--- config.mk ---
export PLATFORM = asap7
export DESIGN_NAME = lsu_arbiter_flat
export DESIGN_NICKNAME = d
export VERILOG_FILES = /design/src/rtl/lsu_pkg.sv /design/src/rtl/lsu_arbiter_if.sv /design/src/rtl/lsu_arb_rsp.sv /design/src/rtl/lsu_arbiter.sv /design/src/flat_wrapper.sv
export SDC_FILE = /design/constraint.sdc
export NUM_CORES = 1
export LEC_CHECK = 0
export ABC_AREA = 1
export BUFFER_PORTS_ARGS = -buffer_cell BUFx2_ASAP7_75t_R
export CORE_ASPECT_RATIO = 1.75
export CORE_MARGIN = 2
export CORE_UTILIZATION = 50
export CORNER = BC
export DETAILED_ROUTE_END_ITERATION = 16
export GPL_TIMING_DRIVEN = 0
export HOLD_SLACK_MARGIN = 12.0
export PLACE_DENSITY = 0.84
export SLEW_MARGIN = 0
export SYNTH_ARGS = -nofsm -noshare
export SYNTH_HDL_FRONTEND = slang
export SYNTH_HIERARCHICAL = 1
export SYNTH_MINIMUM_KEEP_SIZE = 0
export SYNTH_SLANG_ARGS = --single-unit
--- constraint.sdc ---
# times in ps, capacitances in fF
create_clock -name i_clk -period 250 [get_ports i_clk]
set_input_delay 12.5 -clock i_clk [delete_from_list [all_inputs] [get_ports i_clk]]
set_output_delay 12.5 -clock i_clk [all_outputs]
set_load 10 [all_outputs]
--- src/rtl/lsu_pkg.sv ---
// Shared LSU request types and length encodings, used by the arbiter, the LSU
// and any future requester.
package lsu_pkg;

  localparam int NUM_PORTS = 2;

  localparam logic [1:0] S_BYTE = 2'b00;
  localparam logic [1:0] S_HALF = 2'b01;
  localparam logic [1:0] S_WORD = 2'b10;

  localparam logic [2:0] L_B  = 3'b000;
  localparam logic [2:0] L_H  = 3'b001;
  localparam logic [2:0] L_W  = 3'b010;
  localparam logic [2:0] L_BU = 3'b100;
  localparam logic [2:0] L_HU = 3'b101;

  typedef struct packed {
    logic        wren;
    logic [31:0] addr;
    logic [31:0] st_data;
    logic [1:0]  s_length;
    logic [2:0]  l_length;
    logic        l_unsigned;
  } lsu_req_t;

endpackage

--- src/rtl/lsu_arbiter_if.sv ---
// Requester/LSU bundle around the arbiter: master is the requester and LSU
// side, slave is the arbiter.
interface lsu_arbiter_if;
  logic        i_p0_req,      i_p1_req;
  logic        i_p0_wren,     i_p1_wren;
  logic [31:0] i_p0_addr,     i_p1_addr;
  logic [31:0] i_p0_st_data,  i_p1_st_data;
  logic [1:0]  i_p0_s_length, i_p1_s_length;
  logic [2:0]  i_p0_l_length, i_p1_l_length;
  logic        i_p0_l_unsigned, i_p1_l_unsigned;
  logic        o_p0_gnt,      o_p1_gnt;
  logic        o_p0_rsp_valid, o_p1_rsp_valid;
  logic [31:0] o_p0_rdata,    o_p1_rdata;
  logic [31:0] o_lsu_addr;
  logic        o_lsu_wren;
  logic [31:0] o_lsu_st_data;
  logic [1:0]  o_lsu_s_length;
  logic [2:0]  o_lsu_l_length;
  logic        o_lsu_l_unsigned;
  logic [31:0] i_lsu_ld_data;

  modport master (
    output i_p0_req, i_p1_req, i_p0_wren, i_p1_wren, i_p0_addr, i_p1_addr,
           i_p0_st_data, i_p1_st_data, i_p0_s_length, i_p1_s_length,
           i_p0_l_length, i_p1_l_length, i_p0_l_unsigned, i_p1_l_unsigned,
           i_lsu_ld_data,
    input  o_p0_gnt, o_p1_gnt, o_p0_rsp_valid, o_p1_rsp_valid,
           o_p0_rdata, o_p1_rdata, o_lsu_addr, o_lsu_wren, o_lsu_st_data,
           o_lsu_s_length, o_lsu_l_length, o_lsu_l_unsigned
  );

  modport slave (
    input  i_p0_req, i_p1_req, i_p0_wren, i_p1_wren, i_p0_addr, i_p1_addr,
           i_p0_st_data, i_p1_st_data, i_p0_s_length, i_p1_s_length,
           i_p0_l_length, i_p1_l_length, i_p0_l_unsigned, i_p1_l_unsigned,
           i_lsu_ld_data,
    output o_p0_gnt, o_p1_gnt, o_p0_rsp_valid, o_p1_rsp_valid,
           o_p0_rdata, o_p1_rdata, o_lsu_addr, o_lsu_wren, o_lsu_st_data,
           o_lsu_s_length, o_lsu_l_length, o_lsu_l_unsigned
  );
endinterface

--- src/rtl/lsu_arb_rsp.sv ---
// Per-port load response register: captures LSU load data at the end of a
// granted load cycle and flags it valid for one cycle.
module lsu_arb_rsp (
  input  logic        i_clk,
  input  logic        i_rst_n,
  input  logic        gnt,
  input  logic        wren,
  input  logic [31:0] ld_data,
  output logic        rsp_valid,
  output logic [31:0] rdata
);

  logic ld_hit;
  assign ld_hit = gnt & ~wren;

  always_ff @(posedge i_clk or negedge i_rst_n) begin
    if (!i_rst_n) begin
      rsp_valid <= 1'b0;
      rdata     <= '0;
    end else begin
      rsp_valid <= ld_hit;
      if (ld_hit) rdata <= ld_data;
    end
  end

endmodule

--- src/rtl/lsu_arbiter.sv ---
// Two-port LSU arbiter: port 0 fixed priority, port 1 protected from
// starvation by a saturating wait counter.
module lsu_arbiter
  import lsu_pkg::*;
#(
  parameter int MAX_WAIT = 4
) (
  input  logic i_clk,
  input  logic i_rst_n,
  lsu_arbiter_if.slave bus
);

  localparam logic [3:0] MAX_W = 4'(MAX_WAIT);

  lsu_req_t [NUM_PORTS-1:0]       req;
  logic     [NUM_PORTS-1:0]       req_v;
  logic     [NUM_PORTS-1:0]       gnt;
  logic     [NUM_PORTS-1:0]       wren;
  logic     [NUM_PORTS-1:0]       rsp_vld;
  logic     [NUM_PORTS-1:0][31:0] rsp_data;
  lsu_req_t                       sel;
  logic     [3:0]                 wait_cnt;
  logic                           starve;

  assign req_v  = {bus.i_p1_req, bus.i_p0_req};
  assign req[0] = '{wren: bus.i_p0_wren, addr: bus.i_p0_addr, st_data: bus.i_p0_st_data,
                    s_length: bus.i_p0_s_length, l_length: bus.i_p0_l_length,
                    l_unsigned: bus.i_p0_l_unsigned};
  assign req[1] = '{wren: bus.i_p1_wren, addr: bus.i_p1_addr, st_data: bus.i_p1_st_data,
                    s_length: bus.i_p1_s_length, l_length: bus.i_p1_l_length,
                    l_unsigned: bus.i_p1_l_unsigned};

  // Port 1 overrides port 0 only once it has been denied MAX_WAIT cycles in a row.
  assign starve = (wait_cnt == MAX_W);
  assign gnt[0] = req_v[0] & ~(req_v[1] & starve);
  assign gnt[1] = req_v[1] & ~gnt[0];

  always_ff @(posedge i_clk or negedge i_rst_n) begin
    if (!i_rst_n)                 wait_cnt <= '0;
    else if (!req_v[1] || gnt[1]) wait_cnt <= '0;
    else if (!starve)             wait_cnt <= wait_cnt + 4'd1;
  end

  always_comb begin
    sel = '0;
    if (gnt[0])      sel = req[0];
    else if (gnt[1]) sel = req[1];
  end

  assign bus.o_lsu_addr       = sel.addr;
  assign bus.o_lsu_wren       = sel.wren;
  assign bus.o_lsu_st_data    = sel.st_data;
  assign bus.o_lsu_s_length   = sel.s_length;
  assign bus.o_lsu_l_length   = sel.l_length;
  assign bus.o_lsu_l_unsigned = sel.l_unsigned;

  assign bus.o_p0_gnt = gnt[0];
  assign bus.o_p1_gnt = gnt[1];

  assign wren = {req[1].wren, req[0].wren};

  lsu_arb_rsp u_rsp [NUM_PORTS-1:0] (
    .i_clk     (i_clk),
    .i_rst_n   (i_rst_n),
    .gnt       (gnt),
    .wren      (wren),
    .ld_data   (bus.i_lsu_ld_data),
    .rsp_valid (rsp_vld),
    .rdata     (rsp_data)
  );

  assign bus.o_p0_rsp_valid = rsp_vld[0];
  assign bus.o_p1_rsp_valid = rsp_vld[1];
  assign bus.o_p0_rdata     = rsp_data[0];
  assign bus.o_p1_rdata     = rsp_data[1];

endmodule

--- src/flat_wrapper.sv ---
// flat-port wrapper written by rule: the top's interface ports become plain ports
module lsu_arbiter_flat import lsu_pkg::*;
#(
  parameter int MAX_WAIT = 4
)
  (i_clk, i_rst_n, bus_i_p0_req, bus_i_p1_req, bus_i_p0_wren, bus_i_p1_wren, bus_i_p0_addr, bus_i_p1_addr, bus_i_p0_st_data, bus_i_p1_st_data, bus_i_p0_s_length, bus_i_p1_s_length, bus_i_p0_l_length, bus_i_p1_l_length, bus_i_p0_l_unsigned, bus_i_p1_l_unsigned, bus_i_lsu_ld_data, bus_o_p0_gnt, bus_o_p1_gnt, bus_o_p0_rsp_valid, bus_o_p1_rsp_valid, bus_o_p0_rdata, bus_o_p1_rdata, bus_o_lsu_addr, bus_o_lsu_wren, bus_o_lsu_st_data, bus_o_lsu_s_length, bus_o_lsu_l_length, bus_o_lsu_l_unsigned);
  lsu_arbiter_if bus_i ();
  input  logic i_clk;
  input  logic i_rst_n;
  input wire logic [$bits(bus_i.i_p0_req)-1:0] bus_i_p0_req;
  input wire logic [$bits(bus_i.i_p1_req)-1:0] bus_i_p1_req;
  input wire logic [$bits(bus_i.i_p0_wren)-1:0] bus_i_p0_wren;
  input wire logic [$bits(bus_i.i_p1_wren)-1:0] bus_i_p1_wren;
  input wire logic [$bits(bus_i.i_p0_addr)-1:0] bus_i_p0_addr;
  input wire logic [$bits(bus_i.i_p1_addr)-1:0] bus_i_p1_addr;
  input wire logic [$bits(bus_i.i_p0_st_data)-1:0] bus_i_p0_st_data;
  input wire logic [$bits(bus_i.i_p1_st_data)-1:0] bus_i_p1_st_data;
  input wire logic [$bits(bus_i.i_p0_s_length)-1:0] bus_i_p0_s_length;
  input wire logic [$bits(bus_i.i_p1_s_length)-1:0] bus_i_p1_s_length;
  input wire logic [$bits(bus_i.i_p0_l_length)-1:0] bus_i_p0_l_length;
  input wire logic [$bits(bus_i.i_p1_l_length)-1:0] bus_i_p1_l_length;
  input wire logic [$bits(bus_i.i_p0_l_unsigned)-1:0] bus_i_p0_l_unsigned;
  input wire logic [$bits(bus_i.i_p1_l_unsigned)-1:0] bus_i_p1_l_unsigned;
  input wire logic [$bits(bus_i.i_lsu_ld_data)-1:0] bus_i_lsu_ld_data;
  output wire logic [$bits(bus_i.o_p0_gnt)-1:0] bus_o_p0_gnt;
  output wire logic [$bits(bus_i.o_p1_gnt)-1:0] bus_o_p1_gnt;
  output wire logic [$bits(bus_i.o_p0_rsp_valid)-1:0] bus_o_p0_rsp_valid;
  output wire logic [$bits(bus_i.o_p1_rsp_valid)-1:0] bus_o_p1_rsp_valid;
  output wire logic [$bits(bus_i.o_p0_rdata)-1:0] bus_o_p0_rdata;
  output wire logic [$bits(bus_i.o_p1_rdata)-1:0] bus_o_p1_rdata;
  output wire logic [$bits(bus_i.o_lsu_addr)-1:0] bus_o_lsu_addr;
  output wire logic [$bits(bus_i.o_lsu_wren)-1:0] bus_o_lsu_wren;
  output wire logic [$bits(bus_i.o_lsu_st_data)-1:0] bus_o_lsu_st_data;
  output wire logic [$bits(bus_i.o_lsu_s_length)-1:0] bus_o_lsu_s_length;
  output wire logic [$bits(bus_i.o_lsu_l_length)-1:0] bus_o_lsu_l_length;
  output wire logic [$bits(bus_i.o_lsu_l_unsigned)-1:0] bus_o_lsu_l_unsigned;
  assign bus_i.i_p0_req = bus_i_p0_req;
  assign bus_i.i_p1_req = bus_i_p1_req;
  assign bus_i.i_p0_wren = bus_i_p0_wren;
  assign bus_i.i_p1_wren = bus_i_p1_wren;
  assign bus_i.i_p0_addr = bus_i_p0_addr;
  assign bus_i.i_p1_addr = bus_i_p1_addr;
  assign bus_i.i_p0_st_data = bus_i_p0_st_data;
  assign bus_i.i_p1_st_data = bus_i_p1_st_data;
  assign bus_i.i_p0_s_length = bus_i_p0_s_length;
  assign bus_i.i_p1_s_length = bus_i_p1_s_length;
  assign bus_i.i_p0_l_length = bus_i_p0_l_length;
  assign bus_i.i_p1_l_length = bus_i_p1_l_length;
  assign bus_i.i_p0_l_unsigned = bus_i_p0_l_unsigned;
  assign bus_i.i_p1_l_unsigned = bus_i_p1_l_unsigned;
  assign bus_i.i_lsu_ld_data = bus_i_lsu_ld_data;
  assign bus_o_p0_gnt = bus_i.o_p0_gnt;
  assign bus_o_p1_gnt = bus_i.o_p1_gnt;
  assign bus_o_p0_rsp_valid = bus_i.o_p0_rsp_valid;
  assign bus_o_p1_rsp_valid = bus_i.o_p1_rsp_valid;
  assign bus_o_p0_rdata = bus_i.o_p0_rdata;
  assign bus_o_p1_rdata = bus_i.o_p1_rdata;
  assign bus_o_lsu_addr = bus_i.o_lsu_addr;
  assign bus_o_lsu_wren = bus_i.o_lsu_wren;
  assign bus_o_lsu_st_data = bus_i.o_lsu_st_data;
  assign bus_o_lsu_s_length = bus_i.o_lsu_s_length;
  assign bus_o_lsu_l_length = bus_i.o_lsu_l_length;
  assign bus_o_lsu_l_unsigned = bus_i.o_lsu_l_unsigned;
  lsu_arbiter #(.MAX_WAIT(MAX_WAIT)) u_core (.i_clk(i_clk), .i_rst_n(i_rst_n), .bus(bus_i));
endmodule
==> impl_metrics.yaml, run 1 <==
floorplanning:
  die_area_sq_um: 320
  die_w_um: 14.4
  io_pins: 317
  core-area_sq_um: 184
  die_h_um: 22.2
  start_util_pct: 51.5
  row_count: 66
placement:
  place.gp.congestion: 0.659
  port_buffers: 316
  hpwl_um: 2270
timing:
  setup_viol: 0
  fin_skew_ps: 2.72
  worst_slew_pin_slew_ps: 253
  period_minus_slack_ps: 240
  max_freq_ghz: 4.16
  slew_headroom_pct: 21.1
  timing.hold.ws_ps: 6.69
  hold_viol_final: 0
  rsz0062_at_grt: "true"
  slew_violations: 0
  finalCritPeriodShare_pct: 96.1
power:
  seq_power_share_pct: 24.6
  p_switching_w: 0.000855
  swShare_pct: 48.6
  clkPwrFrac_pct: 17.7
  ir_drop_v: 0.00858
  powerDensity_nw_per_um2: 12800
  cellLeakagePower_nw: 82.9
  combPwrFrac_pct: 57.7
  power.internal_w: 0.000906
clocking:
  clockBufferDepth: 2
  cts_tree: "built"
  clk_pin_slew_ps: 17
  h-tree-depth: 3
  cts.sink_count: 70
  insertion_delay_ps: 46
  cts_buffers: 9
  cts_root_buf: "BUFx4"
synth:
  ys_types: 22
  yosys_register_bits: 70
  async_reset_ff_share_pct: 100
  seq_area_frac_synth_pct: 28.1
  syn_area_sq_um: 94.6
  synth_common_cells: "221 x NAND2x1, 70 x DFFASRHQNx1, 64 x OAI21x1"
  synth_top_area_cell: "DFFASRHQNx1"
  yosysMostFrequentCell: "NAND2x1"
  synthCells: 615
  synth.avg_cell_area_sq_um: 0.154
  synth_ff_type: "DFFASRHQNx1"
  yosys-top-cells-area: "DFFASRHQNx1 28%, NAND2x1 20%, NAND3x2 18%"
  yosys_warnings: 35
  yosysTopAreaCellShare_pct: 28.1
detailed_routing:
  route.m4.wl_um: 552
  viasPerCell: 5.55
  drt_iter0_drc: 98
  num_vias: 7125
  wirelength_um: 2740
  wl_m3_um: 1310
  drcViolationCount: 0
  ant_nets: 0
  m2Wirelength_um: 709
  wl_per_cell_um: 2.14
  drtPass1Iterations: 4
finish:
  fin_util_pct: 74.7
  drive_gt1_share_pct: 60.6
  synthToLayoutAreaGrowth_pct: 45.2
  num_antenna_cells: 0
  nets: 1326
setup_path:
  r2r_setup_slack_ps: 19
  crit_type: "register to output port"
  path_max_fanout: 10
  cp-endpoint: "bus_o_lsu_st_data[23]"
  reg2reg_from: "u_core/wait_cnt[3]$_DFF_PN0_"
  cp-end-kind: "output port"
  critPathArrivalTime_ps: 228
  crit_start: "u_core/wait_cnt[3]$_DFF_PN0_"
  r2r_cells: 12
  startpoint_type: "register"
  r2r-end: "u_core/u_rsp[1]/rdata[29]$_DFFE_PN0P_"
  required_ps: 238
hold_path:
  min-delay-path-class: "input port to async pin"
grt:
  grt_pass1_vias: 7451
  grt.total_usage_pct: 10.6
  grt_pass1_wl_um: 4200
  grt_max_degree: 71
  overflow: 0
status:
  run_status: "complete, no violations"
flow_run:
  cap_violations: 0
-- power groups by stage --
stage	clock network [W]	registers, W	logic (W)
after detailed placement	0	0.000440	0.000960
after CTS	0.000315	0.000432	0.00101
after global placement	0	0.000439	0.000955
after global routing	0.000329	0.000435	0.00105
after floorplan	0	0.000438	0.000718
final	0.000312	0.000433	0.00102
-- critical path, stage by stage, from the launching register on --
cell	delay [ps]
DFFASRHQNx1	46
INVx1	15
NOR2x1	10
NAND2x1	11
AOI21x1	9
BUFx4f	20
BUFx6f	21
NAND2x1	13
NAND2x1	8
BUFx3	21
-- metrics by stage --
step	total power [W]	TNS [ps]	cells	area (sq um)	setup WS [ps]
6_report	0.00176	0	1283	137	9.87
2_1_floorplan	0.00116	0	682	97.5	39.3
3_5_place_dp	0.00140	0	1130	124	27.2
3_3_place_gp	0.00139	0	1130	124	28.9
5_1_grt	0.00182	-8.52	1283	137	-1.89
4_1_cts	0.00175	0	1282	136	0.432
-- sequential cells by signal, indices dropped and copies added, names as in the netlist --
register	flops
u_core/wait_cnt	4
u_core/u_rsp/rsp_valid	2
u_core/u_rsp/rdata	64
-- how the worst min path moves through the flow --
stage                                startpoint                               endpoint  slack (ps)  cells after the start
after global routing      bus_i_lsu_ld_data[29]  u_core/u_rsp[0]/rdata[29]$_DFFE_PN0P_          12                      5
final                                   i_rst_n  u_core/u_rsp[1]/rdata[21]$_DFFE_PN0P_           7                      1
after detailed placement           bus_i_p1_req           u_core/wait_cnt[1]$_DFF_PN0_          31                      2
after CTS                 bus_i_lsu_ld_data[24]  u_core/u_rsp[0]/rdata[24]$_DFFE_PN0P_          12                      5
after floorplan                         i_rst_n   u_core/u_rsp[0]/rdata[0]$_DFFE_PN0P_          -4                      0
after global placement             bus_i_p1_req           u_core/wait_cnt[0]$_DFF_PN0_          31                      2
-- layout make-up --
type | count | area (sq um)
fillers | 872 | 46.5
well taps | 132 | 3.85
multi-input cells | 424 | 55.2
repair buffers | 455 | 33.8
plain buffers | 44 | 8.53
inverters | 74 | 4.58
clock buffers | 14 | 1.75
tie cells | 70 | 3.06
flip-flops and latches | 70 | 26.5
-- what timing repair did --
action | in CTS | in global routing
setup buffers | 1 | 1
setup endpoints to repair | 17 | 69
endpoints found under the hold margin | 68 | 0
gates resized for setup | 3 | 53
hold buffers | 137 | 0
-- placed cells by master (no fill, tap or decap) --
master	synthesis	routed
BUFx2	1	412
NAND2x1	221	221
DFFASRHQNx1	70	70
TIEHIx1	3	70
OAI21x1	64	64
NAND3x2	60	60
NAND2x2	60	60
INVx2	58	58
BUFx3	7	46
BUFx12f	22	22
INVx1	12	12
BUFx4	0	9
BUFx6f	2	9
NOR2x1	8	8
BUFx5	6	6
BUFx4f	6	5
NAND3x1	4	4
BUFx8	0	3
AOI21x1	2	2
AND3x1	2	2
XOR2x2	2	2
INVx8	2	2
INVx11	2	2
BUFx12	0	1
AND2x2	1	1
-- metal layers --
metal	up-vias	global-route usage, %	share of wire, %
M7	-	0	0
M6	0	0	0
M1	2798	-	-
M4	126	10.9	20
M2	3665	15.5	26
M5	0	4.14	5.9
M3	536	21.6	48
-- kinds of logic (layout without fill, tap and decap cells) --
family	count (synthesis)	count (layout)	share of synthesized area (%)
flops	70	70	28.1
xor+xnor	2	2	0.339
compound gates	66	66	8.14
buf+inv	118	587	13.5
simple gates	356	356	49.9
other cells	3	70	0.139
Power figures use the tool's default switching activity.
==> run 2: changes to the inputs <==
--- a/config.mk
+++ b/config.mk
@@ -5,17 +5,16 @@
 export SDC_FILE = /design/constraint.sdc
 export NUM_CORES = 1
 export LEC_CHECK = 0
-export ABC_AREA = 1
+export ABC_AREA = 0
 export BUFFER_PORTS_ARGS = -buffer_cell BUFx2_ASAP7_75t_R
 export CORE_ASPECT_RATIO = 1.75
 export CORE_MARGIN = 2
-export CORE_UTILIZATION = 50
+export CORE_UTILIZATION = 43
 export CORNER = BC
 export DETAILED_ROUTE_END_ITERATION = 16
 export GPL_TIMING_DRIVEN = 0
 export HOLD_SLACK_MARGIN = 12.0
-export PLACE_DENSITY = 0.84
-export SLEW_MARGIN = 0
+export PLACE_DENSITY = 0.83
 export SYNTH_ARGS = -nofsm -noshare
 export SYNTH_HDL_FRONTEND = slang
 export SYNTH_HIERARCHICAL = 1
==> run 2 against run 1 <==
  * Die area decreased by 24%
  * Highest routed layer unchanged
  * Hold slack improved by 6.4 ps
  * Worst setup slack got worse by 4.1 ps
  * Wire length decreased by 7.5%
  * Critical endpoint is now bus_o_lsu_addr[29]
  * Critical path depth decreased by 3
  * Largest cell class is now buffers
  * Core utilization decreased by 1.0 points
==> impl_metrics.yaml, run 2 <==
clocking:
  clockBufferDepth: 2
  h-tree-depth: 3
  cts_buffers: 9
  clk_pin_slew_ps: 17
  cts_root_buf: "BUFx4"
  insertion_delay_ps: 46
  cts.sink_count: 70
  cts_tree: "built"
synth:
  synthCells: 403
  syn_area_sq_um: 56.6
  yosys_warnings: 35
  synth_top_area_cell: "DFFASRHQNx1"
  seq_area_frac_synth_pct: 46.9
  ys_types: 25
  synth_common_cells: "71 x AO32x1, 71 x INVx1, 70 x DFFASRHQNx1"
  synth.avg_cell_area_sq_um: 0.141
  yosysTopAreaCellShare_pct: 46.9
  async_reset_ff_share_pct: 100
  synth_ff_type: "DFFASRHQNx1"
  yosys-top-cells-area: "DFFASRHQNx1 47%, AO32x1 15%, AO21x2 10%"
  yosys_register_bits: 70
timing:
  hold_viol_final: 0
  slew_violations: 0
  slew_headroom_pct: 24.1
  period_minus_slack_ps: 244
  timing.hold.ws_ps: 13.1
  rsz0062_at_grt: "false"
  worst_slew_pin_slew_ps: 243
  fin_skew_ps: 2.71
  setup_tns_ps: 0
  setup_viol: 0
  max_freq_ghz: 4.09
  finalCritPeriodShare_pct: 97.7
floorplanning:
  core-area_sq_um: 128
  io_pins: 317
  start_util_pct: 44.4
  row_count: 55
  die_w_um: 12.7
  die_h_um: 19.2
  die_area_sq_um: 243
finish:
  layout_common_cells: "413 x BUFx2, 71 x INVx1, 71 x AO32x1"
  final_common_cell: "BUFx2"
  final_cells: 999
  nets: 1062
  regMostFlops: "u_core/u_rsp/rdata"
  seqCellArea_sq_um: 26.5
  largest_reg_flops: 64
  drive_gt1_share_pct: 60.0
  fin_area_sq_um: 94.0
  top_regs: "u_core/u_rsp/rdata (64), u_core/wait_cnt (4), u_core/u_rsp/rsp_valid (2)"
  fill_cells: 657
  synthToLayoutAreaGrowth_pct: 65.9
  multi_input_area_sq_um: 22.4
  num_antenna_cells: 0
hold_path:
  min-delay-path-class: "input port to register"
setup_path:
  path_max_fanout: 16
  startpoint_type: "register"
  slowest_delay_ps: 51
  path_cells: "NAND3x1, OA31x2, BUFx6f, BUFx12f, AO32x1, BUFx2"
  slowest_stage: "DFFASRHQNx1"
  r2r_setup_slack_ps: 21
  cp-end-kind: "output port"
  crit_type: "register to output port"
  required_ps: 238
  critPathArrivalTime_ps: 232
flow_run:
  cap_violations: 0
placement:
  place.gp.congestion: 0.714
  post-place-cells: 896
  port_buffers: 316
  hpwl_um: 2100
  dpl_cell_area_sq_um: 85.9
grt:
  grt_pass1_wl_um: 3670
  grt_pass1_vias: 6489
  overflow: 0
  grt.total_usage_pct: 12.1
  grt_max_degree: 71
power:
  clkPwrFrac_pct: 19.2
  ir_drop_v: 0.00396
  seq_power_share_pct: 28.4
  powerDensity_nw_per_um2: 15700
  p_switching_w: 0.000673
  cellLeakagePower_nw: 44.9
  swShare_pct: 45.6
  combPwrFrac_pct: 52.3
  power.internal_w: 0.000802
detailed_routing:
  m2Wirelength_um: 649
  wl_per_cell_um: 2.54
  wirelength_um: 2540
  drt_iter0_drc: 197
  viasPerCell: 6.53
  num_vias: 6527
  route.m4.wl_um: 510
  drtPass1Iterations: 4
  ant_nets: 0
  wl_m3_um: 1160
  drcViolationCount: 0
status:
  run_status: "complete, no violations"
[run 2: cell types whose count changed in the layout (fill, tap and decap cells not counted), sizes merged, moves of 2 or more]
cell	change
OAI21	-63
AO32	+71
AOI21	-2
AND3	+63
NOR2	-7
OA21	+2
BUF	-55
NAND3	-63
AO21	+64
NAND2	-279
INV	+3
[run 2: per-stage QoR]
step	power [W]	util [%]	worst slack [ps]
CTS	0.00147	73.3	4.56
global route	0.00151	73.7	0.680
finish	0.00148	73.7	5.76
global placement	0.00116	67.3	18.4
detailed placement	0.00116	67.3	18.5
floorplan	0.000953	-	14.2
[run 2: path summary, 6_finish.rpt]
check	startpoint	end	depth (start not counted)
min in group asynchronous	i_rst_n	u_core/u_rsp[1]/rdata[16]$_DFFE_PN0P_	2
setup / recovery	u_core/wait_cnt[1]$_DFF_PN0_	bus_o_lsu_addr[29]	6
hold / removal	bus_i_lsu_ld_data[17]	u_core/u_rsp[0]/rdata[17]$_DFFE_PN0P_	5
setup reg to reg	u_core/wait_cnt[0]$_DFF_PN0_	u_core/u_rsp[1]/rdata[3]$_DFFE_PN0P_	10
max in group asynchronous	i_rst_n	u_core/wait_cnt[0]$_DFF_PN0_	2
hold reg to reg	u_core/u_rsp[0]/rdata[28]$_DFFE_PN0P_	u_core/u_rsp[0]/rdata[28]$_DFFE_PN0P_	2
[run 2: power groups by stage]
stage	Clock [W]	Sequential (W)	Combinational [W]
after floorplan	0	0.000425	0.000528
after global placement	0	0.000428	0.000731
after detailed placement	0	0.000429	0.000736
after CTS	0.000287	0.000420	0.000767
after global routing	0.000297	0.000422	0.000792
final	0.000284	0.000420	0.000772
[run 2: layout make-up]
class / count / share of cell area [%]
well taps: 110 / 3.41
flip-flops and latches: 70 / 28.2
multi-input cells: 214 / 23.8
tie cells: 70 / 3.26
repair buffers: 403 / 31.4
inverters: 74 / 3.57
clock inverters: 3 / 0.233
clock buffers: 13 / 1.51
plain buffers: 42 / 4.55
[run 2: kinds of logic (layout without fill, tap and decap cells)]
family	Yosys count	after routing	synth area share (%)
AOI/OAI and AO/OA	140	140	27.4
buffers and inverters	116	535	13.5
and+or+nand+nor	72	72	11.5
other	3	70	0.232
DFF	70	70	46.9
xor gates and xnor gates	2	2	0.566
[run 2: worst max-delay path: cells and delay by family, from the launching register on]
kind,cells,cell delay (ps)
flip-flops,1,51
buffers and inverters,3,61
AO/OA/AOI/OAI,2,45
AND/OR/NAND/NOR,1,20
[run 2: metal layers]
metal  up-vias  share of wire, %  track usage [%]
M7           -                 0                0
M6           0                 0                0
M5           0               8.3             6.15
M4         170                20             11.7
M3         719                46             24.0
M2        3300                26             18.0
M1        2338                 -                -
[run 2: repair_timing]
action                     CTS  global route
pin swaps                    0             0
hold buffers                81             5
setup endpoints to repair   18             8
gates resized for setup      0             8
hold endpoints to repair    69             7
setup buffers                1             0
